$ cat config.mk
export PLATFORM = ihp-sg13g2
export DESIGN_NAME = rf_writeback
export DESIGN_NICKNAME = d
export VERILOG_FILES = /design/src/rtl/rf_wb_pkg.sv /design/src/rtl/rf_wb_fifo.sv /design/src/rtl/rf_writeback.sv
export SDC_FILE = /design/constraint.sdc
export NUM_CORES = 1
export LEC_CHECK = 0
export ABC_AREA = 1
export BUFFER_PORTS_ARGS = -buffer_cell sg13g2_buf_2
export CELL_PAD_IN_SITES_DETAIL_PLACEMENT = 2
export CELL_PAD_IN_SITES_GLOBAL_PLACEMENT = 2
export CORE_ASPECT_RATIO = 0.75
export CORE_MARGIN = 20
export CORE_UTILIZATION = 37
export DETAILED_ROUTE_END_ITERATION = 10
export PLACE_DENSITY_LB_ADDON = 0.1
export SETUP_SLACK_MARGIN = 0.5
export SLEW_MARGIN = 20
export SYNTH_ARGS = -nofsm -noshare
export SYNTH_HDL_FRONTEND = slang
export SYNTH_HIERARCHICAL = 1
export SYNTH_SLANG_ARGS = --single-unit
export TNS_END_PERCENT = 10
$ cat constraint.sdc
create_clock -name clk_i -period 1.8 [get_ports clk_i]
set_input_delay 0 -clock clk_i [delete_from_list [all_inputs] [get_ports clk_i]]
set_output_delay 0 -clock clk_i [all_outputs]
set_load 0.01 [all_outputs]
$ cat src/rtl/rf_wb_pkg.sv
// rf_wb_pkg: shared types for the register-file writeback initiator.
//   XLEN / REG_AW : data and register-address widths
//   wb_req_t      : one pending register write {rd, data}
//   grant_e       : which source owns the write port this cycle
package rf_wb_pkg;

  localparam int XLEN   = 32;
  localparam int REG_AW = 5;

  typedef struct packed {
    logic [REG_AW-1:0] rd;
    logic [XLEN-1:0]   data;
  } wb_req_t;

  typedef enum logic [1:0] {
    G_NONE,
    G_ALU,
    G_LQ,
    G_LD_CT
  } grant_e;

endpackage

$ cat src/rtl/rf_wb_fifo.sv
// rf_wb_fifo: synchronous FIFO of wb_req_t used as the load skid buffer.
// Ports:
//   clk_i, regrst_i (async active-low)
//   push, din           : write side (caller guarantees !full)
//   pop, dout           : read side, dout is the current head (show-ahead)
//   full, empty, count  : occupancy status, all derived from registered count
// DEPTH must be a power of two so the pointers wrap naturally.
module rf_wb_fifo
  import rf_wb_pkg::*;
#(
  parameter int DEPTH = 2,
  localparam int AW = $clog2(DEPTH),
  localparam int CW = AW + 1
) (
  input  logic          clk_i,
  input  logic          regrst_i,
  input  logic          push,
  input  wb_req_t       din,
  input  logic          pop,
  output wb_req_t       dout,
  output logic          full,
  output logic          empty,
  output logic [CW-1:0] count
);

  localparam logic [CW-1:0] FULL_CNT = CW'(DEPTH);

  wb_req_t       mem [DEPTH];
  logic [AW-1:0] wr_ptr;
  logic [AW-1:0] rd_ptr;

  assign full  = (count == FULL_CNT);
  assign empty = (count == '0);
  assign dout  = mem[rd_ptr];

  always_ff @(posedge clk_i) begin
    if (push) mem[wr_ptr] <= din;
  end

  always_ff @(posedge clk_i or negedge regrst_i) begin
    if (!regrst_i) begin
      wr_ptr <= '0;
      rd_ptr <= '0;
      count  <= '0;
    end else begin
      if (push) wr_ptr <= wr_ptr + AW'(1);
      if (pop)  rd_ptr <= rd_ptr + AW'(1);
      case ({push, pop})
        2'b10:   count <= count + CW'(1);
        2'b01:   count <= count - CW'(1);
        default: count <= count;
      endcase
    end
  end

endmodule

$ cat src/rtl/rf_writeback.sv
// rf_writeback: write-side initiator for the 32x32 register file.
// Merges ALU results and load results onto one registered write port.
// Ports:
//   clk_i, regrst_i (async active-low)
//   alu_valid_i/alu_ready_o/alu_rd_i/alu_data_i : ALU result handshake
//   ld_valid_i/ld_ready_o/ld_rd_i/ld_data_i     : load result handshake
//   RD_o/WR_o/RWR_EN_o                          : register-file write port
//   lq_count_o                                  : load FIFO occupancy
// Optional build macro RF_BYPASS_EN adds byp_rs1_i/byp_rs2_i,
// byp_hit1_o/byp_hit2_o and byp_data1_o/byp_data2_o so readers can pick up
// the write that lands at the next edge.
module rf_writeback
  import rf_wb_pkg::*;
#(
  parameter int LQ_DEPTH   = 2,
  parameter int STARVE_MAX = 3
) (
  input  logic                      clk_i,
  input  logic                      regrst_i,
  input  logic                      alu_valid_i,
  output logic                      alu_ready_o,
  input  logic [REG_AW-1:0]         alu_rd_i,
  input  logic [XLEN-1:0]           alu_data_i,
  input  logic                      ld_valid_i,
  output logic                      ld_ready_o,
  input  logic [REG_AW-1:0]         ld_rd_i,
  input  logic [XLEN-1:0]           ld_data_i,
`ifdef RF_BYPASS_EN
  input  logic [REG_AW-1:0]         byp_rs1_i,
  input  logic [REG_AW-1:0]         byp_rs2_i,
  output logic                      byp_hit1_o,
  output logic                      byp_hit2_o,
  output logic [XLEN-1:0]           byp_data1_o,
  output logic [XLEN-1:0]           byp_data2_o,
`endif
  output logic [REG_AW-1:0]         RD_o,
  output logic [XLEN-1:0]           WR_o,
  output logic                      RWR_EN_o,
  output logic [$clog2(LQ_DEPTH):0] lq_count_o
);

  localparam int SW = $clog2(STARVE_MAX + 1);
  localparam logic [SW-1:0] STARVE_TOP = SW'(STARVE_MAX);

  grant_e  grant;
  wb_req_t sel_req;
  wb_req_t fifo_head;
  logic    fifo_full;
  logic    fifo_empty;
  logic    fifo_push;
  logic    fifo_pop;
  logic    starve_hold;
  logic [SW-1:0] starve_cnt;

  // Once the ALU has beaten a full FIFO STARVE_MAX times in a row, the
  // head is forced out so loads cannot be stalled indefinitely.
  assign starve_hold = fifo_full && (starve_cnt == STARVE_TOP);
  assign alu_ready_o = !starve_hold;
  assign ld_ready_o  = !fifo_full;

  always_comb begin
    grant = G_NONE;
    if (starve_hold)      grant = G_LQ;
    else if (alu_valid_i) grant = G_ALU;
    else if (!fifo_empty) grant = G_LQ;
    else if (ld_valid_i)  grant = G_LD_CT;
  end

  // A cut-through load goes straight to the port and must not also be queued.
  assign fifo_push = ld_valid_i && ld_ready_o && (grant != G_LD_CT);
  assign fifo_pop  = (grant == G_LQ);

  always_comb begin
    sel_req = '0;
    case (grant)
      G_ALU:   sel_req = '{rd: alu_rd_i, data: alu_data_i};
      G_LQ:    sel_req = fifo_head;
      G_LD_CT: sel_req = '{rd: ld_rd_i, data: ld_data_i};
      default: sel_req = '0;
    endcase
  end

  rf_wb_fifo #(.DEPTH(LQ_DEPTH)) u_lq (
    .clk_i    (clk_i),
    .regrst_i (regrst_i),
    .push     (fifo_push),
    .din      ('{rd: ld_rd_i, data: ld_data_i}),
    .pop      (fifo_pop),
    .dout     (fifo_head),
    .full     (fifo_full),
    .empty    (fifo_empty),
    .count    (lq_count_o)
  );

  always_ff @(posedge clk_i or negedge regrst_i) begin
    if (!regrst_i) begin
      starve_cnt <= '0;
    end else if (fifo_pop || !fifo_full) begin
      starve_cnt <= '0;
    end else if ((grant == G_ALU) && (starve_cnt != STARVE_TOP)) begin
      starve_cnt <= starve_cnt + SW'(1);
    end
  end

  // x0 writes are consumed (address/data still update) but never enabled.
  always_ff @(posedge clk_i or negedge regrst_i) begin
    if (!regrst_i) begin
      RD_o     <= '0;
      WR_o     <= '0;
      RWR_EN_o <= 1'b0;
    end else if (grant != G_NONE) begin
      RD_o     <= sel_req.rd;
      WR_o     <= sel_req.data;
      RWR_EN_o <= (sel_req.rd != '0);
    end else begin
      RWR_EN_o <= 1'b0;
    end
  end

`ifdef RF_BYPASS_EN
  assign byp_hit1_o  = RWR_EN_o && (RD_o == byp_rs1_i) && (byp_rs1_i != '0);
  assign byp_hit2_o  = RWR_EN_o && (RD_o == byp_rs2_i) && (byp_rs2_i != '0);
  assign byp_data1_o = WR_o;
  assign byp_data2_o = WR_o;
`endif

endmodule

$ cat ihp-sg13g2_excerpts/config.mk
# Some lines of ihp-sg13g2/config.mk
# The design's config.mk overrides what is set with ?=.
export DONT_USE_CELLS += \
sg13g2_lgcp_1 \
sg13g2_sighold \
sg13g2_slgcp_1 \
sg13g2_dfrbp_2
export IO_PLACER_V ?= Metal2
export IO_PLACER_H ?= Metal3
export MIN_ROUTING_LAYER    ?= Metal2
export MAX_ROUTING_LAYER    ?= Metal5
$ cat ihp-sg13g2_excerpts/tech.lef
# Some lines of ihp-sg13g2/lef/sg13g2_tech.lef
LAYER Metal2
  TYPE ROUTING ;
  DIRECTION VERTICAL ;
  PITCH 0.48 ;
  WIDTH 0.20 ;
END Metal2
LAYER Metal3
  TYPE ROUTING ;
  DIRECTION HORIZONTAL ;
  PITCH 0.42 ;
  WIDTH 0.20 ;
END Metal3
LAYER Metal4
  TYPE ROUTING ;
  DIRECTION VERTICAL ;
  PITCH 0.48 ;
  WIDTH 0.20 ;
END Metal4
LAYER Metal5
  TYPE ROUTING ;
  DIRECTION HORIZONTAL ;
  PITCH 0.42 ;
  WIDTH 0.20 ;
END Metal5
# Some lines of ihp-sg13g2/lef/sg13g2_stdcell.lef
SITE CoreSite
  CLASS CORE ;
  SIZE 0.48 BY 3.78 ;
END CoreSite
$ cat ihp-sg13g2_excerpts/setRC.tcl
# Some lines of ihp-sg13g2/setRC.tcl
# kohm/um and pF/um, for estimates until the routed wires are extracted.
set_layer_rc -layer Metal2 -resistance 2.53519E-03 -capacitance 1.69121E-04
set_layer_rc -layer Metal3 -resistance 1.54329E-03 -capacitance 1.82832E-04
set_layer_rc -layer Metal4 -resistance 6.31424E-04 -capacitance 1.66454E-04
set_layer_rc -layer Metal5 -resistance 6.84051E-04 -capacitance 8.57431E-05
set_wire_rc -signal -resistance 2.07259E-03 -capacitance 1.73072E-04
set_wire_rc -clock -resistance 2.48603E-03 -capacitance 1.44812E-04
$ cat ihp-sg13g2_excerpts/cells.lib
/* Parts of the Liberty data used for synthesis and timing (excerpt, values as in the source). It
   holds, for a selection of cell families, the type with the most total area after synthesis (run
   1). It also covers part of the worst setup path after synthesis (run 1). Some of that path's arcs
   have their delay table, with only the index points near the path's slews and loads. Other cells,
   attributes and tables are omitted. */
/* ihp-sg13g2/lib/sg13g2_stdcell_typ_1p20V_25C.lib */
library (sg13g2_stdcell_typ_1p20V_25C) {
  delay_model : table_lookup;
  capacitive_load_unit (1,pf);
  leakage_power_unit : "1pW";
  time_unit : "1ns";
  voltage_unit : "1V";
  nom_temperature : 25;
  nom_voltage : 1.2;
  operating_conditions (sg13g2_stdcell_typ_1p20V_25C) {
    process : 1;
    temperature : 25;
    voltage : 1.2;
  }
  lu_table_template (TIMING_DELAY_7x7ds1) {
    variable_1 : input_net_transition;
    variable_2 : total_output_net_capacitance;
  }
  cell (sg13g2_buf_8) {
    area : 23.5872;
    pin (X) {
      direction : "output";
      function : "A";
      timing () {
        related_pin : "A";
        timing_sense : positive_unate;
        timing_type : combinational;
        cell_fall (TIMING_DELAY_7x7ds1) {
          index_1 ("0.0186, 0.0966, 0.174");
          index_2 ("0.001, 0.1872");
          values ( \
            "0.0630408, 0.128584", \
            "0.100198, 0.166951", \
            "0.124937, 0.193854" \
          );
        }
      }
    }
    pin (A) {
      direction : "input";
      capacitance : 0.00856578;
    }
  }
  cell (sg13g2_dfrbpq_1) {
    area : 48.9888;
    cell_leakage_power : 510.516;
    pin (Q) {
      direction : "output";
      function : "IQ";
      timing () {
        related_pin : "CLK";
        timing_sense : non_unate;
        timing_type : rising_edge;
        cell_rise (TIMING_DELAY_7x7ds1) {
          index_1 ("0.0186, 0.0966");
          index_2 ("0.001, 0.0234, 0.039");
          values ( \
            "0.156312, 0.221556, 0.264872", \
            "0.193883, 0.259702, 0.303134" \
          );
        }
      }
    }
    pin (CLK) {
      direction : "input";
      capacitance : 0.00276968;
    }
    pin (D) {
      direction : "input";
      capacitance : 0.00141962;
    }
    pin (RESET_B) {
      direction : "input";
      capacitance : 0.00508666;
    }
    ff (IQ,IQN) {
      clear : "RESET_B'";
      clocked_on : "CLK";
      next_state : "D";
    }
  }
  cell (sg13g2_inv_1) {
    area : 5.4432;
    pin (Y) {
      direction : "output";
      function : "!(A)";
      timing () {
        related_pin : "A";
        timing_sense : negative_unate;
        timing_type : combinational;
        cell_fall (TIMING_DELAY_7x7ds1) {
          index_1 ("0.0186, 0.0966");
          index_2 ("0.001, 0.0234, 0.039");
          values ( \
            "0.0198838, 0.0721482, 0.106608", \
            "0.0396842, 0.11785, 0.155482" \
          );
        }
      }
    }
    pin (A) {
      direction : "input";
      capacitance : 0.00286745;
    }
  }
  cell (sg13g2_mux2_1) {
    area : 18.144;
    cell_leakage_power : 246.339;
    pin (X) {
      direction : "output";
      function : "(!S*A0)+(S*A1)";
    }
    pin (A0) {
      direction : "input";
      capacitance : 0.00278055;
    }
    pin (A1) {
      direction : "input";
      capacitance : 0.00288461;
    }
    pin (S) {
      direction : "input";
      capacitance : 0.00505031;
    }
  }
  cell (sg13g2_nand2_1) {
    area : 7.2576;
    cell_leakage_power : 81.2456;
    pin (Y) {
      direction : "output";
      function : "!(A*B)";
    }
    pin (A) {
      direction : "input";
      capacitance : 0.00288593;
    }
    pin (B) {
      direction : "input";
      capacitance : 0.00297812;
    }
  }
  cell (sg13g2_nand2_2) {
    area : 10.8864;
    pin (Y) {
      direction : "output";
      function : "!(A*B)";
      timing () {
        related_pin : "A";
        timing_sense : negative_unate;
        timing_type : combinational;
        cell_rise (TIMING_DELAY_7x7ds1) {
          index_1 ("0.0186, 0.0966, 0.174");
          index_2 ("0.001, 0.0468");
          values ( \
            "0.0204448, 0.0866931", \
            "0.0389719, 0.129352", \
            "0.0479238, 0.162963" \
          );
        }
      }
    }
    pin (A) {
      direction : "input";
      capacitance : 0.00559162;
    }
    pin (B) {
      direction : "input";
      capacitance : 0.00571313;
    }
  }
  cell (sg13g2_nor3_1) {
    area : 9.072;
    pin (Y) {
      direction : "output";
      function : "!(A+B+C)";
      timing () {
        related_pin : "C";
        timing_sense : negative_unate;
        timing_type : combinational;
        cell_rise (TIMING_DELAY_7x7ds1) {
          index_1 ("0.0186, 0.0966, 0.174");
          index_2 ("0.0234, 0.039");
          values ( \
            "0.255903, 0.392517", \
            "0.28532, 0.42247", \
            "0.315647, 0.452484" \
          );
        }
      }
    }
    pin (A) {
      direction : "input";
      capacitance : 0.00301098;
    }
    pin (B) {
      direction : "input";
      capacitance : 0.00302226;
    }
    pin (C) {
      direction : "input";
      capacitance : 0.00289876;
    }
  }
  cell (sg13g2_o21ai_1) {
    area : 9.072;
    pin (Y) {
      direction : "output";
      function : "!((A1+A2)*B1)";
      timing () {
        related_pin : "A2";
        timing_sense : negative_unate;
        timing_type : combinational;
        cell_rise (TIMING_DELAY_7x7ds1) {
          index_1 ("0.0186, 0.0966");
          index_2 ("0.001, 0.0234, 0.039");
          values ( \
            "0.0584838, 0.216364, 0.323736", \
            "0.0878974, 0.251992, 0.359716" \
          );
        }
      }
    }
    pin (A1) {
      direction : "input";
      capacitance : 0.00337155;
    }
    pin (A2) {
      direction : "input";
      capacitance : 0.0033406;
    }
    pin (B1) {
      direction : "input";
      capacitance : 0.00320963;
    }
  }
}
# [After elaboration in Yosys (flattened, before gate mapping)]
# Memory sizes are Yosys's and may differ from the RTL's.
# Cells that the tools add are included.
[totals] ramBits=74 n_memories=1 output_inout_bits=42 inputBits=78 rom_bits=0 latchBits=0 word_cells=45 reg_bits=44
[memory_table] name="u_lq.mem" depth=2 word_bits=37 read_ports=1 rd_clocked_by_memory_dff=0 write_ports=1 line_no="rf_wb_fifo.sv:28" source="wb_req_t mem [DEPTH];"
[op_classes] n_bitwise=0 n_reduce_logical=12 n_mux=11 multipliers=0 n_eq_ne=9 order_cmp=0 n_addsub=5 n_div=0 shifts=0
[op_table] cell="$pmux 37 s3" n=1
[op_table] cell="$mux 2" n=6
[op_table] cell="$eq 2x2->1 const B" n=5
[op_table] cell="$reduce_bool 2->1" n=3
[op_table] cell="$reduce_bool 5->1" n=1
[op_table] cell="$add 2x1->2 const B" n=2
[op_table] cell="$eq 2x1->1 const B" n=2
[op_table] cell="$logic_and 1x1->1" n=4
[op_table] cell="$ne 2x2->1 const B" n=2
[op_table] cell="$pmux 2 s2" n=1
[op_table] cell="$mux 1" n=3
[op_table] cell="$add 1x1->1 const B" n=2
[op_table] cell="$logic_not 1->1" n=2
[op_table] cell="$logic_not 2->1" n=1
[op_table] cell="$sub 2x1->2 const B" n=1
[op_table] cell="$logic_or 1x1->1" n=1

# [Longest topological paths before layout]
# Gate-level depths: netlist (run 1).
[depth] word_depth=8 depth_mapped=14

# [By module]
# The synthesis (run 1) kept the hierarchy.
[modules_own_cells] mod="rf_wb_fifo" cells_each=339 area_per_inst_um2=6395.8 seq_area_each_um2=3821.1 n_inst=1
[modules_own_cells] mod="rf_writeback" cells_each=263 area_per_inst_um2=3967.8 seq_area_each_um2=1959.6 n_inst=1

# [Least setup slack after synthesis (run 1)]
# No wires, ideal clock.
[synth_path] kind="flip-flop to flip-flop" start="reg u_lq.count[1]" end="mem u_lq/mem[0][10] (netlist bit)" stages_incl_launch_ff=13 n_path_buf=3 setup_time_ns=0.127 arrival_ns=1.514 synth_period_minus_slack_ns=1.640 setup_slack_ns=0.160 path_cell_list="dfrbpq_1 > inv_1 > nor2_1 > nor2b_1 > nor2_1 > nand2_2 > inv_2 > buf_8 > nor3_1 > nand2b_2 > buf_8 > buf_4 > o21ai_1"
[synth_lines] element="start, declared" line_no="rf_wb_fifo.sv:23" source="output logic [CW-1:0] count"
[synth_lines] element="start signal, assigned" line_no="rf_wb_fifo.sv:49" source="2'b10: count <= count + CW'(1);"
[synth_lines] element="start signal, assigned" line_no="rf_wb_fifo.sv:50" source="2'b01: count <= count - CW'(1);"
[synth_lines] element="start signal, assigned" line_no="rf_wb_fifo.sv:51" source="default: count <= count;"
[synth_lines] element="$eq 2x2->1 (*)" line_no="rf_wb_fifo.sv:32" source="assign full = (count == FULL_CNT);"
[synth_lines] element="via fifo_full" line_no="rf_writeback.sv:48" source="logic fifo_full;"
[synth_lines] element="$logic_and 1x1->1" line_no="rf_writeback.sv:57" source="assign starve_hold = fifo_full && (starve_cnt == STARVE_TOP);"
[synth_lines] element="$mux 2" line_no="rf_writeback.sv:63" source="if (starve_hold) grant = G_LQ;"
[synth_lines] element="$ne 2x2->1" line_no="rf_writeback.sv:70" source="assign fifo_push = ld_valid_i && ld_ready_o && (grant != G_LD_CT);"
[synth_lines] element="$logic_and 1x1->1 (*)" line_no="rf_writeback.sv:70"
[synth_lines] element="via fifo_push" line_no="rf_writeback.sv:50" source="logic fifo_push;"
[synth_lines] element="$mux 1 (*)" line_no="rf_wb_fifo.sv:37" source="if (push) mem[wr_ptr] <= din;"
[synth_lines] element="$mux 1 (not written as such) (*)" line_no="rf_wb_fifo.sv:37"
[synth_lines] element="end, declared" line_no="rf_wb_fifo.sv:28"
# Mark *: on every way through the listed nets, which the timed path passes. The rest lies on a longest branch.

# [Final worst setup path (run 1)]
[layout_path] start="reg u_lq.count[1]" end="mem u_lq/mem[1][27] (netlist bit)"
# Same word-level chain as after synthesis.

# [The excerpt's cells in the synthesized netlist (run 1)]
[synth_cell_usage] cell_type="dfrbpq_1" n=118 total_area_um2=5780.7
[synth_cell_usage] cell_type="nand2_1" n=206 total_area_um2=1495.1
[synth_cell_usage] cell_type="mux2_1" n=37 total_area_um2=671.3
[synth_cell_usage] cell_type="o21ai_1" n=74 total_area_um2=671.3
[synth_cell_usage] cell_type="buf_8" n=16 total_area_um2=377.4
[synth_cell_usage] cell_type="inv_1" n=44 total_area_um2=239.5
[synth_cell_usage] cell_type="nand2_2" n=4 total_area_um2=43.5
[synth_cell_usage] cell_type="nor3_1" n=3 total_area_um2=27.2
[synth_cell_usage] cell_type="other types (18)" n=100 total_area_um2=1057.5
[synth_cell_usage] cell_type="total" n=602 total_area_um2=10363.5

# [Slew, load and delay along the worst setup path after synthesis (run 1)]
# No wires, ideal clock.
[synth_path_start] kind="flip-flop to flip-flop" launch_clk_at_ns=0.0000
[synth_path_arcs] cell_type="dfrbpq_1" arc="CLK to Q" edges="rise to rise" input_transition_ns=0.0000 load_pF=0.0190 cell_delay_ns=0.1997
[synth_path_arcs] cell_type="inv_1" arc="A to Y" edges="rise to fall" input_transition_ns=0.0863 load_pF=0.0058 cell_delay_ns=0.0529
[synth_path_arcs] cell_type="nor2_1" arc="B to Y" edges="fall to rise" input_transition_ns=0.0367 load_pF=0.0142 cell_delay_ns=0.1205
[synth_path_arcs] cell_type="nor2b_1" arc="B_N to Y" edges="rise to rise" input_transition_ns=0.1374 load_pF=0.0060 cell_delay_ns=0.1462
[synth_path_arcs] cell_type="nor2_1" arc="A to Y" edges="rise to fall" input_transition_ns=0.0710 load_pF=0.0169 cell_delay_ns=0.0890
[synth_path_arcs] cell_type="nand2_2" arc="A to Y" edges="fall to rise" input_transition_ns=0.0703 load_pF=0.0088 cell_delay_ns=0.0467
[synth_path_arcs] cell_type="inv_2" arc="A to Y" edges="rise to fall" input_transition_ns=0.0392 load_pF=0.0338 cell_delay_ns=0.0661
[synth_path_arcs] cell_type="buf_8" arc="A to X" edges="fall to fall" input_transition_ns=0.0593 load_pF=0.0284 cell_delay_ns=0.0922
[synth_path_arcs] cell_type="nor3_1" arc="C to Y" edges="fall to rise" input_transition_ns=0.0275 load_pF=0.0280 cell_delay_ns=0.2996
[synth_path_arcs] cell_type="nand2b_2" arc="B to Y" edges="rise to fall" input_transition_ns=0.3790 load_pF=0.0110 cell_delay_ns=0.1226
[synth_path_arcs] cell_type="buf_8" arc="A to X" edges="fall to fall" input_transition_ns=0.0978 load_pF=0.0473 cell_delay_ns=0.1172
[synth_path_arcs] cell_type="buf_4" arc="A to X" edges="fall to fall" input_transition_ns=0.0354 load_pF=0.0315 cell_delay_ns=0.0918
[synth_path_arcs] cell_type="o21ai_1" arc="A2 to Y" edges="fall to rise" input_transition_ns=0.0390 load_pF=0.0014 cell_delay_ns=0.0691
[synth_capture] arrival_ns=1.5135 t_required_ns=1.6732 setup_slack_ns=0.1596

==> impl_summary.md, run 1 <==
STA
For the pin with the worst max-slew slack, the measured transition is 0.291 ns. For this run, the top clock speed supported by timing is 0.664 GHz. The normalized max-slew margin is 88.4%. Dividing the final minimum period by the clock period gives 83.6%. The hold violation count in the final report is 0.

The final count of pins violating max slew came to 0. The number of max-fanout violations in the final report is 1. Between clock sinks in the finished design, the worst skew comes to 0.0118 ns.

The smallest clock period supported by the final layout is computed as 1.51 ns. The final number of setup-violating endpoints is 0. Adding up every negative setup slack in the final design gives 0 ns. The worst path setup slack after routing is 0.295 ns.

Setup repair after global routing could not meet its margin everywhere.

Detailed routing
Dividing the detail-routed wire length by the instance count gives 28.7 um. The number of search-and-repair iterations in the first detailed-routing pass is 4. The iteration-0 DRC count of the detailed router is 168. The routed wire length on Metal4 is 122 um.

After detailed routing, the Metal3 layer carries 11400 um of wire. In the routed layout, each cell is associated on average with a via count of 5.32. Across all layers, the routed design uses 5297 vias.

After detailed routing, the total wire length is 28500 um. The final antenna-violating net count is 0. For this block, wires on Metal2 add up to 17000 um. For this run, design rule violations remaining after detail routing come to 0.

Worst setup path
The depth of the worst register-to-register path is 12. In this run the critical register-to-register path is captured at u_lq/mem[1][27]. Setup slack on the worst reg-to-reg path comes out at 0.29 ns.

The worst setup path is launched from a flop. STA puts the critical path data required time at 2.02 ns. The reg-to-reg critical path startpoint is u_lq/count[1]. The data arrival time of the critical path is 1.72 ns.

Of all nets on the critical path, the largest fanout is 7. The critical path in this run is classified as flop to flop. The worst setup path is captured at a flop.

Layout
The multi-input logic area is 0.00375 mm^2. 0 antenna diodes ended up in the layout. Relative to the synthesized area, the layout overhead comes to 47.3%. After filler insertion, the fill cell instance count of the layout stands at 1617. The net count of the finished layout is 1065. The footprint of the flip-flops and latches is 0.00578 mm^2. Measured on the finished design, the core utilization comes to 56.6%.

The fraction of layout cells with a size suffix above 1 is 23.6%.

Logic synthesis
The synthesized netlist cell count is 602. The flip-flop and latch count after synthesis is 118. The count of cell types in the netlist is 26. Summing the sequential cell areas from Yosys gives 55.8% of the chip area. The Yosys step of the flow raised 4 warnings.

Summed over all instances, the cell type with the most area after synthesis is sg13g2_dfrbpq_1. The average instance in the mapped netlist occupies 17.2 um^2. By area the synthesized netlist is led by sg13g2_dfrbpq_1 56%, sg13g2_nand2_1 14%, sg13g2_mux2_1 6.5%. The summed instance area of the synthesized netlist is 0.0104 mm^2.

The most numerous cell in the Yosys netlist is sg13g2_nand2_1. The area share of the leading cell type in the synthesized netlist is 55.8%. In the synthesized netlist, the cells that appear most often are 206 x sg13g2_nand2_1, 118 x sg13g2_dfrbpq_1, 74 x sg13g2_o21ai_1. The dominant synthesized flop cell is sg13g2_dfrbpq_1.

Power
In this run, flip-flops and latches consume 45.8% of the power. VDD sags by at most 17.3 mV. The power density over cell area is 772 mW/mm^2. Summed over all nets, the switching power comes to 2800 uW. Net switching is 23.7% of the power. Overall power consumption after layout is estimated at 11800 uW. The combinational share of power is 22.5%. Cell internal power was estimated by the tool at 9000 uW. For this design the static power due to leakage is 0.843 uW. The clock power share is 31.7%.

CTS
For this design, the sink count on the clock tree is 118. The clock edge transition at the registers on the reported setup and hold paths is 0.02 ns. The clock latency at the later pin of the worst-skew pair is 0.37 ns.

The tree is rooted in a sg13g2_buf_8. In this run the number of H-tree levels came out at 5. TritonCTS built the clock tree. In this run the deepest clock path goes through 3 buffers. In this run, CTS created clock tree buffers numbering 49.

Status
The flow ran to the end, but the final reports show violations. The final reports fail on fanout limit.

Die
The boundary pin count is 120. The area of the core is 0.0270 mm^2. During tapcell insertion the tool placed 0 well taps. The die covers 0.0431 mm^2. The die is 233 um wide.

Once the floorplan was initialized, standard cells occupied 38.4% of the core. The chip height is 185 um. The number of placement rows is 37.

GRT
The overall routing resource usage is 8.68%. Entering global routing, the biggest net connects 17 pins. The via count of the first global-routing pass is 6025. The first global-routing pass estimated 43000 um of wire. The number of antenna violations at the first check in global routing came to 0. Summed over all layers, the global routing overflow is 0.

Worst hold path
The hold-critical path endpoint is u_lq/wr_ptr. The launch point of the worst hold path is ld_valid_i. The type of the tightest min-delay check is primary input to flop. The number of instances on the worst hold path is 5.

Place
The number of buffers added on ports is 119. Timing analysis after detailed placement gives a worst setup slack of 0.230 ns. The total half-perimeter wirelength after legalization and detailed placement is 19600 um.

At the end of routability-driven placement, the weighted congestion stood at 0.515.

Job
The count of max-cap constraint violations is 0.
## worst max-delay path by stage
stage	startpoint	end	slack, ns	depth (start not counted)
3_3_place_gp	u_lq/count[1]	WR_o[10]	0.26	10
3_5_place_dp	u_lq/count[1]	u_lq/mem[1][17]	0.23	11
2_1_floorplan	u_lq/count[1]	u_lq/mem[0][0]	0.43	12
6_report	u_lq/count[1]	u_lq/mem[1][27]	0.29	12
5_1_grt	u_lq/count[1]	u_lq/mem[1][27]	0.16	12
4_1_cts	u_lq/count[1]	alu_ready_o	0.43	12
## worst max-delay path, cell delays in order (launching register included)
cell	delay [ns]
sg13g2_dfrbpq_2	0.19
sg13g2_inv_2	0.04
sg13g2_nor2_2	0.09
sg13g2_buf_1	0.10
sg13g2_nor2b_2	0.12
sg13g2_nor2_2	0.06
sg13g2_nand2_2	0.05
sg13g2_inv_4	0.03
sg13g2_nor3_2	0.16
sg13g2_nand2_2	0.16
sg13g2_buf_8	0.12
sg13g2_buf_1	0.11
sg13g2_o21ai_1	0.13
## through the flow
| step | hold WS [ns] | instances | area (um^2) |
|---|---|---|---|
| after detailed placement | 0.206 | 822 | 11900 |
| final | 0.0323 | 996 | 15300 |
| after global routing | 0.0255 | 996 | 15300 |
| after floorplan | 0.0970 | 675 | 11000 |
| after global placement | 0.200 | 822 | 11900 |
| after CTS | 0.0245 | 985 | 15000 |
## state kept, by name (all words and copies together) (netlist names)
signal and count:
u_lq/wr_ptr 1, WR_o 32, RWR_EN_o 1, u_lq/count 2, starve_cnt 2, u_lq/mem 74
RD_o 5, u_lq/rd_ptr 1
## cell families (layout without fill, tap and decap cells)
family	Yosys count	count (layout)	synth area share, %
buffers and inverters	80	401	8.33
xor gates and xnor gates	4	4	0.560
muxes	37	37	6.48
DFF	118	118	55.8
other	1	74	0.0700
and+or+nand+nor	273	273	20.7
AOI/OAI and AO/OA	89	89	8.09
## timing repair
action                                  in CTS  in global routing
gates resized for setup                     35                 23
hold buffers                                76                  0
endpoints found under the setup margin     111                114
hold endpoints to repair                   119                  0
pin swaps                                   10                 12
setup buffers                               27                 11
## placed cells by master, fill, tap and decap left out, types with 2 or more instances in the layout
cell	instances
sg13g2_nor3_1	2
sg13g2_nor2_2	6
sg13g2_dfrbpq_1	116
sg13g2_buf_4	10
sg13g2_buf_16	19
sg13g2_inv_2	2
sg13g2_dfrbpq_2	2
sg13g2_dlygate4sd3_1	76
sg13g2_nor2_1	3
sg13g2_a22oi_1	9
sg13g2_nand2_1	203
sg13g2_xnor2_1	2
sg13g2_o21ai_1	74
sg13g2_buf_2	146
sg13g2_buf_1	56
sg13g2_tiehi	74
sg13g2_mux2_1	37
sg13g2_nor2b_1	2
sg13g2_a21o_1	4
sg13g2_xor2_1	2
sg13g2_nand2_2	7
sg13g2_inv_4	2
sg13g2_inv_1	52
sg13g2_nand3_1	23
sg13g2_nand4_1	23
sg13g2_a21oi_1	2
sg13g2_buf_8	38
## metal layers
layer   GRT usage, %  part of all wire (%)
Metal3          12.9                    40
Metal5             0                     0
Metal4             0                  0.43
Metal2          23.1                    60
## area by class of cell
type,instances,area share [%]
flip-flops and latches,118,37.9
multi-input cells,403,24.6
repair buffers,295,22.0
clock buffers,50,9.90
tie cells,74,3.52
inverters,46,1.73
clock inverters,10,0.357
## power groups by stage
| stage | Sequential, uW | Clock (uW) | Combinational [uW] |
|---|---|---|---|
| global route | 5480 | 3920 | 2940 |
| detailed placement | 5410 | 0 | 2260 |
| finish | 5400 | 3740 | 2660 |
| floorplan | 5340 | 0 | 1640 |
| CTS | 5390 | 3760 | 2500 |
| global placement | 5370 | 0 | 2160 |
(Power assumes the default switching activity.)
==> inputs of run 2 (changes only) <==
--- a/config.mk
+++ b/config.mk
@@ -5,13 +5,13 @@
 export SDC_FILE = /design/constraint.sdc
 export NUM_CORES = 1
 export LEC_CHECK = 0
-export ABC_AREA = 1
+export ABC_AREA = 0
 export BUFFER_PORTS_ARGS = -buffer_cell sg13g2_buf_2
 export CELL_PAD_IN_SITES_DETAIL_PLACEMENT = 2
 export CELL_PAD_IN_SITES_GLOBAL_PLACEMENT = 2
 export CORE_ASPECT_RATIO = 0.75
 export CORE_MARGIN = 20
-export CORE_UTILIZATION = 37
+export CORE_UTILIZATION = 40
 export DETAILED_ROUTE_END_ITERATION = 10
 export PLACE_DENSITY_LB_ADDON = 0.1
 export SETUP_SLACK_MARGIN = 0.5
==> constraint.sdc (replaced) <==
create_clock -name clk_i -period 1.56 [get_ports clk_i]
set_input_delay 0 -clock clk_i [delete_from_list [all_inputs] [get_ports clk_i]]
set_output_delay 0 -clock clk_i [all_outputs]
set_load 0.01 [all_outputs]
==> impl_summary.md, run 2 <==
CTS
The largest buffer count on any clock path is 3 (unchanged). The CTS tree is done (unchanged). The count of H-tree levels built during CTS came to 5 (unchanged). The root buffer selected by CTS is sg13g2_buf_8 (unchanged). The clock latency at the later pin of the worst-skew pair was 0.37 ns (about the same).

The clock edge transition at the registers on the reported setup and hold paths is 0.02 ns (about the same). The total CTS buffers is 49 (unchanged). The number of sinks on the clock net was 118 (unchanged).

GRT
The first-pass GRT wire length is 41700 um (was 43000 um). The via count of the first global-routing pass came to 5340 (was 6025). The overflow left after global routing is 0 (unchanged). The overall routing resource usage is 9.24% (was 8.68%). The pin count of the biggest net entering global routing was 17 (unchanged). The number of antenna violations at the first check in global routing is 0 (unchanged).

Die
The effective utilization at floorplan is 40.9% (was 38.4%). The number of placement rows is 36 (was 37). The area of the core is 0.0252 mm^2 (was 0.0270 mm^2). The boundary pin count is 120 (unchanged).

The horizontal die dimension came to 225 um (was 233 um). The number of tapcells is 0 (unchanged). The die area is 0.0404 mm^2 (was 0.0431 mm^2). The chip height is 179 um (was 185 um).

Layout
The flip-flop count of the largest register after layout was 74 (unchanged). Registers with the highest flip-flop counts: u_lq/mem: 74 flops, WR_o: 32 flops, RD_o: 5 flops (unchanged). The post-synthesis to final-layout area growth is 48.6% (was 47.3%). The number of filler instances in the final layout came to 1352 (was 1617). Leading cell types in the layout, fill and taps excluded: 136 x sg13g2_mux2_1, 134 x sg13g2_buf_2, 116 x sg13g2_dfrbpq_1 (was 203 x sg13g2_nand2_1, 146 x sg13g2_buf_2, 116 x sg13g2_dfrbpq_1). The count of antenna diodes in the layout is 0 (unchanged). The top register by number of flip-flops is u_lq/mem (unchanged). The most common library cell in the layout ignoring fill and taps is sg13g2_mux2_1 (was sg13g2_nand2_1).

The fraction of layout cells with a size suffix above 1 is 28.7% (was 23.6%). The net count of the finished layout came to 896 (was 1065). The number of standard cells in the layout, taps in and fillers out is 827 (was 996).

Worst setup path
The largest fanout on the critical path is 6 (was 7). The maximum single-stage delay on the critical path was 0.21 ns (was 0.19 ns). The slowest stage cell on the critical path is sg13g2_and3_2 (was sg13g2_dfrbpq_2). The data arrival time of the critical path was 1.56 ns (was 1.72 ns). The startpoint class of the critical path is a flop (unchanged).

The capturing element type of the critical path is a flop (unchanged). The critical path's most frequent cell is sg13g2_and3_2. The required arrival time at the worst endpoint was 1.78 ns (was 2.02 ns). The kind of critical path is flop to flop (unchanged).

Cell Chain, Critical Path: nor2b_2 -> and3_2 -> inv_8 -> and3_2 -> buf_8 -> buf_1 -> a221oi_1 -> nand4_1 (was inv_2 -> nor2_2 -> buf_1 -> nor2b_2 -> nor2_2 -> nand2_2 -> inv_4 -> nor3_2 -> nand2_2 -> buf_8 -> buf_1 -> o21ai_1).

STA
The final number of setup-violating endpoints is 0 (unchanged). The post-route minimum period is 1.33 ns (was 1.51 ns). The slew at the pin with the worst max-slew slack is 0.293 ns (was 0.291 ns).

The normalized max-slew margin is 88.3% (was 88.4%). The number of max-fanout violations in the final report is 1 (unchanged). The final total negative setup slack is 0 ns (unchanged).

The worst hold slack came to 0.0536 ns (was 0.0323 ns). The final count of pins violating max slew came to 0 (unchanged). The share of the clock period used by the worst path after layout is 85.4% (was 83.6%).

The worst path setup slack after routing came to 0.228 ns (was 0.295 ns). The maximum clock frequency came to 0.751 GHz (was 0.664 GHz). RSZ-0062 raised after global routing: true (unchanged).

The hold violation count in the final report is 0 (unchanged). The worst clock skew came to 0.00521 ns (was 0.0118 ns).

Power
The power density over cell area came to 977 mW/mm^2 (was 772 mW/mm^2). The leakage dissipation is 0.757 uW (was 0.843 uW). The overall power after layout came to 15000 uW (was 11800 uW). The largest vdd supply drop is 23.0 mV (was 17.3 mV).

Logic synthesis
The largest area contributor in the synthesized netlist is sg13g2_dfrbpq_1 (unchanged). The sequential fraction of the synthesis area is 56.0% (was 55.8%). Most numerous cell types in the synthesized netlist: 136 x sg13g2_mux2_1, 118 x sg13g2_dfrbpq_1, 72 x sg13g2_nand2_1 (was 206 x sg13g2_nand2_1, 118 x sg13g2_dfrbpq_1, 74 x sg13g2_o21ai_1). The synthesized netlist cell count is 446 (was 602). The count of cell types in the netlist was 27 (was 26). The dominant synthesized flop cell was sg13g2_dfrbpq_1 (unchanged).

The summed instance area of the synthesized netlist is 0.0103 mm^2 (was 0.0104 mm^2). The most numerous cell in the Yosys netlist is sg13g2_mux2_1 (was sg13g2_nand2_1). The mean post-synth cell area came to 23.1 um^2 (was 17.2 um^2). The flip-flop and latch count after synthesis came to 118 (unchanged).

Largest cells by area after synthesis: sg13g2_dfrbpq_1 56%, sg13g2_mux2_1 24%, sg13g2_nand2_1 5.1% (was sg13g2_dfrbpq_1 56%, sg13g2_nand2_1 14%, sg13g2_mux2_1 6.5%). The Yosys warning count is 4 (unchanged). The area share of the leading cell type in the synthesized netlist is 56.0% (was 55.8%).

Detailed routing
The final antenna-violating net count came to 0 (unchanged). The total detailed-routing wirelength is 28200 um (was 28500 um). The number of search-and-repair iterations in the first detailed-routing pass is 4 (unchanged). The average wire length per cell after detail routing is 34.1 um (was 28.7 um). The total via count after detailed routing was 4681 (was 5297).

The iteration-0 DRC count of the detailed router is 186 (was 168). The DRC violations left is 0 (unchanged). The routed via count divided by cell count was 5.66 (was 5.32).

Job
The count of max-cap constraint violations is 0 (unchanged).

Place
The number of buffers added on ports was 119 (unchanged). The total instance count after detailed placement is 667 (was 822). The total half-perimeter wirelength after legalization and detailed placement is 18400 um (was 19600 um). The pre-CTS worst setup slack came to 0.0101 ns (was 0.230 ns). The last weighted congestion value of the routability-driven placer came to 0.520 (was 0.515).

Status
Run status: finished with violations (unchanged). Violated checks: fanout limit (unchanged).

Worst hold path
The type of the tightest min-delay check is primary input to flop (unchanged).
-- run 2: cell count changes in the layout (fill, tap and decap cells not counted), moves of 7 or more --
cell and change:
sg13g2_o21ai_1 -69, sg13g2_nand3_1 -23, sg13g2_nand2_1 -135, sg13g2_a22oi_1 +29, sg13g2_buf_8 +12, sg13g2_buf_2 -12, sg13g2_inv_1 -39, sg13g2_mux2_1 +99
sg13g2_nand4_1 -22, sg13g2_buf_1 -18, sg13g2_mux2_2 +7
-- run 2: worst max-delay path: cells and delay by family, from the launching register on --
family / cells / cell delay, ns
compound gates: 1 / 0.20
simple gates: 4 / 0.57
buf+inv: 3 / 0.23
flops: 1 / 0.19
-- run 2: kinds of logic after synthesis --
logic type / after synthesis / synth area share, %
AO/OA/AOI/OAI: 47 / 4.96
XOR/XNOR: 5 / 0.703
buffers and inverters: 34 / 5.59
flip-flops: 118 / 56.0
multiplexers: 143 / 25.3
other: 1 / 0.0703
AND/OR/NAND/NOR: 98 / 7.40
-- run 2: routing by layer --
layer	global-route usage, %	routed length [um]	vias to the layer above
Metal1	-	-	2372
Metal2	24.9	16600	2276
Metal3	13.5	11400	33
Metal4	0.101	205	0
Metal5	0	0	-
-- run 2: timing repair --
item,CTS,global route
pin swaps,28,14
cloned,0,0
hold buffers,75,1
setup buffers,20,4
endpoints found under the setup margin,116,116
resized for setup,47,4
hold endpoints to repair,117,2
-- run 2: per-stage QoR --
stage	cell area (um^2)	utilization, %
after floorplan	10900	-
final	15300	60.8
after global routing	15300	60.8
after CTS	15300	60.6
after global placement	12000	47.6
after detailed placement	12000	47.6
-- run 2: area by class of cell --
| cell class | count | area [um^2] | share of cell area, % |
|---|---|---|---|
| tie cells | 74 | 537 | 3.50 |
| multi-input cells | 293 | 3990 | 26.0 |
| repair buffers | 278 | 3420 | 22.3 |
| clock buffers | 50 | 1510 | 9.86 |
| clock inverters | 10 | 54.4 | 0.355 |
| inverters | 4 | 34.5 | 0.225 |
| flip-flops and latches | 118 | 5780 | 37.7 |
-- run 2: path summary, 6_finish.rpt --
kind                                     from            end  slack (ns)  cells past startpoint
worst max-delay path            u_lq/count[1]       RWR_EN_o        0.23                      8
worst min-delay path               ld_valid_i    u_lq/wr_ptr        0.05                      5
worst max register to register  u_lq/count[1]       RWR_EN_o        0.23                      8
worst min register to register        RD_o[2]        RD_o[2]        0.30                      2
max in group asynchronous            regrst_i       WR_o[20]        0.78                      4
min in group asynchronous            regrst_i  u_lq/count[1]        0.26                      2
-- run 2: power by group --
part	internal [uW]	switching [uW]
Clock	3060	1240
Sequential	6100	577
Combinational	2410	1590
==> inputs of run 3 (changes only) <==
--- a/config.mk
+++ b/config.mk
@@ -11,7 +11,7 @@
 export CELL_PAD_IN_SITES_GLOBAL_PLACEMENT = 2
 export CORE_ASPECT_RATIO = 0.75
 export CORE_MARGIN = 20
-export CORE_UTILIZATION = 40
+export CORE_UTILIZATION = 26
 export DETAILED_ROUTE_END_ITERATION = 10
 export PLACE_DENSITY_LB_ADDON = 0.1
 export SETUP_SLACK_MARGIN = 0.5
==> impl_summary.md, run 3 (synthesis results as in run 2) <==
Layout
The top register by number of flip-flops is u_lq/mem (unchanged). The footprint of the flip-flops and latches is 0.00578 mm^2 (unchanged). The flip-flop count of the largest register after layout came to 74 (unchanged). The net count of the finished layout is 895 (was 896). The fraction of layout cells with a size suffix above 1 came to 29.5% (was 28.7%).

The multi-input logic area is 0.00402 mm^2 (was 0.00399 mm^2). The most common library cell in the layout ignoring fill and taps is sg13g2_mux2_1 (unchanged). The count of antenna diodes in the layout was 0 (unchanged). Leading cell types in the layout, fill and taps excluded: 136 x sg13g2_mux2_1, 131 x sg13g2_buf_2, 116 x sg13g2_dfrbpq_1 (was 136 x sg13g2_mux2_1, 134 x sg13g2_buf_2, 116 x sg13g2_dfrbpq_1).

The post-synthesis to final-layout area growth is 50.2% (was 48.6%). The number of filler instances in the final layout came to 2421 (was 1352). Registers with the highest flip-flop counts: u_lq/mem: 74 flops, WR_o: 32 flops, RD_o: 5 flops (unchanged).

GRT
The first-pass GRT wire length came to 38600 um (was 41700 um). The pin count of the biggest net entering global routing is 17 (unchanged). The overflow left after global routing is 0 (unchanged).

The via count of the first global-routing pass is 5180 (was 5340). The overall routing resource usage is 5.91% (was 9.24%). The number of antenna violations at the first check in global routing is 0 (unchanged).

Detailed routing
The number of search-and-repair iterations in the first detailed-routing pass is 4 (unchanged). The total via count after detailed routing is 4414 (was 4681). The routed via count divided by cell count is 5.34 (was 5.66).

The DRC violations left is 0 (unchanged). The routed length on Metal3 came to 11700 um (was 11400 um). The total detailed-routing wirelength is 25600 um (was 28200 um). The average wire length per cell after detail routing is 31.0 um (was 34.1 um). The final antenna-violating net count is 0 (unchanged). The iteration-0 DRC count of the detailed router came to 111 (was 186). The routed wire length on Metal4 is 90 um (was 205 um).

The routed length on Metal2 came to 13900 um (was 16600 um).

Place
The total half-perimeter wirelength after legalization and detailed placement is 19000 um (was 18400 um). The number of buffers added on ports is 119 (unchanged). The pre-CTS worst setup slack is 0.106 ns (was 0.0101 ns). The last weighted congestion value of the routability-driven placer is 0.514 (was 0.520).

Die
The horizontal die dimension was 270 um (was 225 um). The boundary pin count is 120 (unchanged). The area of the core was 0.0382 mm^2 (was 0.0252 mm^2).

The number of tapcells is 0 (unchanged). The number of placement rows was 44 (was 36). The die area is 0.0574 mm^2 (was 0.0404 mm^2). The effective utilization at floorplan is 27.0% (was 40.9%). The chip height is 213 um (was 179 um).

Worst setup path
The data arrival time of the critical path is 1.48 ns (was 1.56 ns). The endpoint of the lowest-slack register-to-register path is WR_o[16] (was RWR_EN_o). The startpoint class of the critical path is a flop (unchanged). The slack of the worst reg-to-reg path is 0.32 ns (was 0.23 ns). The reg-to-reg critical path startpoint is u_lq/count[1] (unchanged). The destination of the critical timing path is WR_o[16] (was RWR_EN_o).

The capturing element type of the critical path is a flop (unchanged). The depth of the worst register-to-register path is 9 (was 8). The required arrival time at the worst endpoint is 1.80 ns (was 1.78 ns). The launch point of the worst path is u_lq/count[1] (unchanged).

The kind of critical path is flop to flop (unchanged). The largest fanout on the critical path is 8 (was 6).

Power
The internal power component was 11600 uW (about the same). The clock power share was 28.8% (was 28.7%). The largest vdd supply drop is 19.7 mV (was 23.0 mV).

The leakage dissipation is 1.54 uW (was 0.757 uW). The power density over cell area is 958 mW/mm^2 (was 977 mW/mm^2). The net load switching power is 3210 uW (was 3410 uW). The combinational share of power is 26.8% (was 26.7%). The switching part of the total came to 21.6% (was 22.8%).

The sequential share of power is 44.4% (was 44.6%). The overall power after layout is 14900 uW (was 15000 uW).

STA
The final count of pins violating max slew is 0 (unchanged). The hold violation count in the final report was 0 (unchanged). The worst hold slack is 0.0320 ns (was 0.0536 ns). The normalized max-slew margin is 90.4% (was 88.3%). The final total negative setup slack came to 0 ns (unchanged).

The share of the clock period used by the worst path after layout came to 79.6% (was 85.4%). The worst clock skew came to 0.00587 ns (was 0.00521 ns). The post-route minimum period was 1.24 ns (was 1.33 ns). The number of max-fanout violations in the final report is 1 (unchanged). The final number of setup-violating endpoints was 0 (unchanged). The maximum clock frequency came to 0.806 GHz (was 0.751 GHz). RSZ-0062 raised after global routing: true (unchanged). The slew at the pin with the worst max-slew slack is 0.241 ns (was 0.293 ns).

The worst path setup slack after routing is 0.319 ns (was 0.228 ns).

CTS
The clock latency at the later pin of the worst-skew pair is 0.36 ns (was 0.37 ns). The CTS tree was done (unchanged). The total CTS buffers is 49 (unchanged). The largest buffer count on any clock path was 3 (unchanged). The root buffer selected by CTS was sg13g2_buf_8 (unchanged). The clock edge transition at the registers on the reported setup and hold paths is 0.02 ns (about the same).

The number of sinks on the clock net is 118 (unchanged). The count of H-tree levels built during CTS is 5 (unchanged).

Status
Run status: finished with violations (unchanged). Violated checks: fanout limit (unchanged).

Job
The count of max-cap constraint violations is 0 (unchanged).

Worst hold path
The type of the tightest min-delay check was primary input to flop (unchanged).
run 3: how the worst min path moves through the flow:
stage | slack, ns | end | from | depth (start not counted)
2_1_floorplan | 0.1 | RD_o[0] | regrst_i | 0
3_3_place_gp | 0.21 | u_lq/mem[0][20] | ld_data_i[20] | 2
3_5_place_dp | 0.22 | u_lq/mem[0][34] | ld_rd_i[2] | 2
4_1_cts | -0.17 | u_lq/mem[0][34] | ld_rd_i[2] | 2
5_1_grt | 0.03 | u_lq/wr_ptr | ld_valid_i | 5
6_report | 0.03 | u_lq/wr_ptr | ld_valid_i | 5
run 3: cell type report:
cell class	count	area share (%)
Sequential cell	118	37.3
Multi-Input combinational cell	293	25.9
Tie cell	74	3.46
Clock inverter	10	0.351
Clock buffer	50	9.75
Timing Repair Buffer	277	23.0
Inverter	4	0.222
run 3: power by group through the flow:
stage	clock network (uW)	registers (uW)	logic (uW)
after floorplan	0	6570	2570
after global placement	0	6590	3550
after detailed placement	0	6650	3600
after CTS	4350	6620	4000
after global routing	4520	6720	4360
final	4280	6590	3980
run 3: critical path, stage by stage, from the launching register on:
cell             delay [ns]
sg13g2_dfrbpq_2        0.19
sg13g2_nor2b_2         0.11
sg13g2_and3_2          0.19
sg13g2_inv_8           0.04
sg13g2_and3_2          0.11
sg13g2_buf_8           0.10
sg13g2_buf_16          0.08
sg13g2_a22oi_1         0.11
sg13g2_nand2_2         0.07
sg13g2_mux2_1          0.12
run 3: timing repair:
action                     4_1_cts  5_1_grt
hold buffers                    71        5
hold endpoints to repair       116       10
pin swaps                       33       13
resized for setup               47       13
setup buffers                   21        4
setup endpoints to repair      116      115
run 3: metal layers:
layer,GRT usage [%],up-vias,share of wire [%]
Metal2,14.0,2025,54
Metal1,-,2365,-
Metal4,0,0,0.35
Metal3,10.0,24,46
Metal5,0,-,0
run 3: stage by stage:
step | cells | instance area [um^2] | util, %
6_report | 826 | 15500 | 40.6
5_1_grt | 826 | 15500 | 40.6
2_1_floorplan | 519 | 10900 | -
3_5_place_dp | 665 | 12000 | 31.5
3_3_place_gp | 665 | 12000 | 31.5
4_1_cts | 817 | 15300 | 40.1
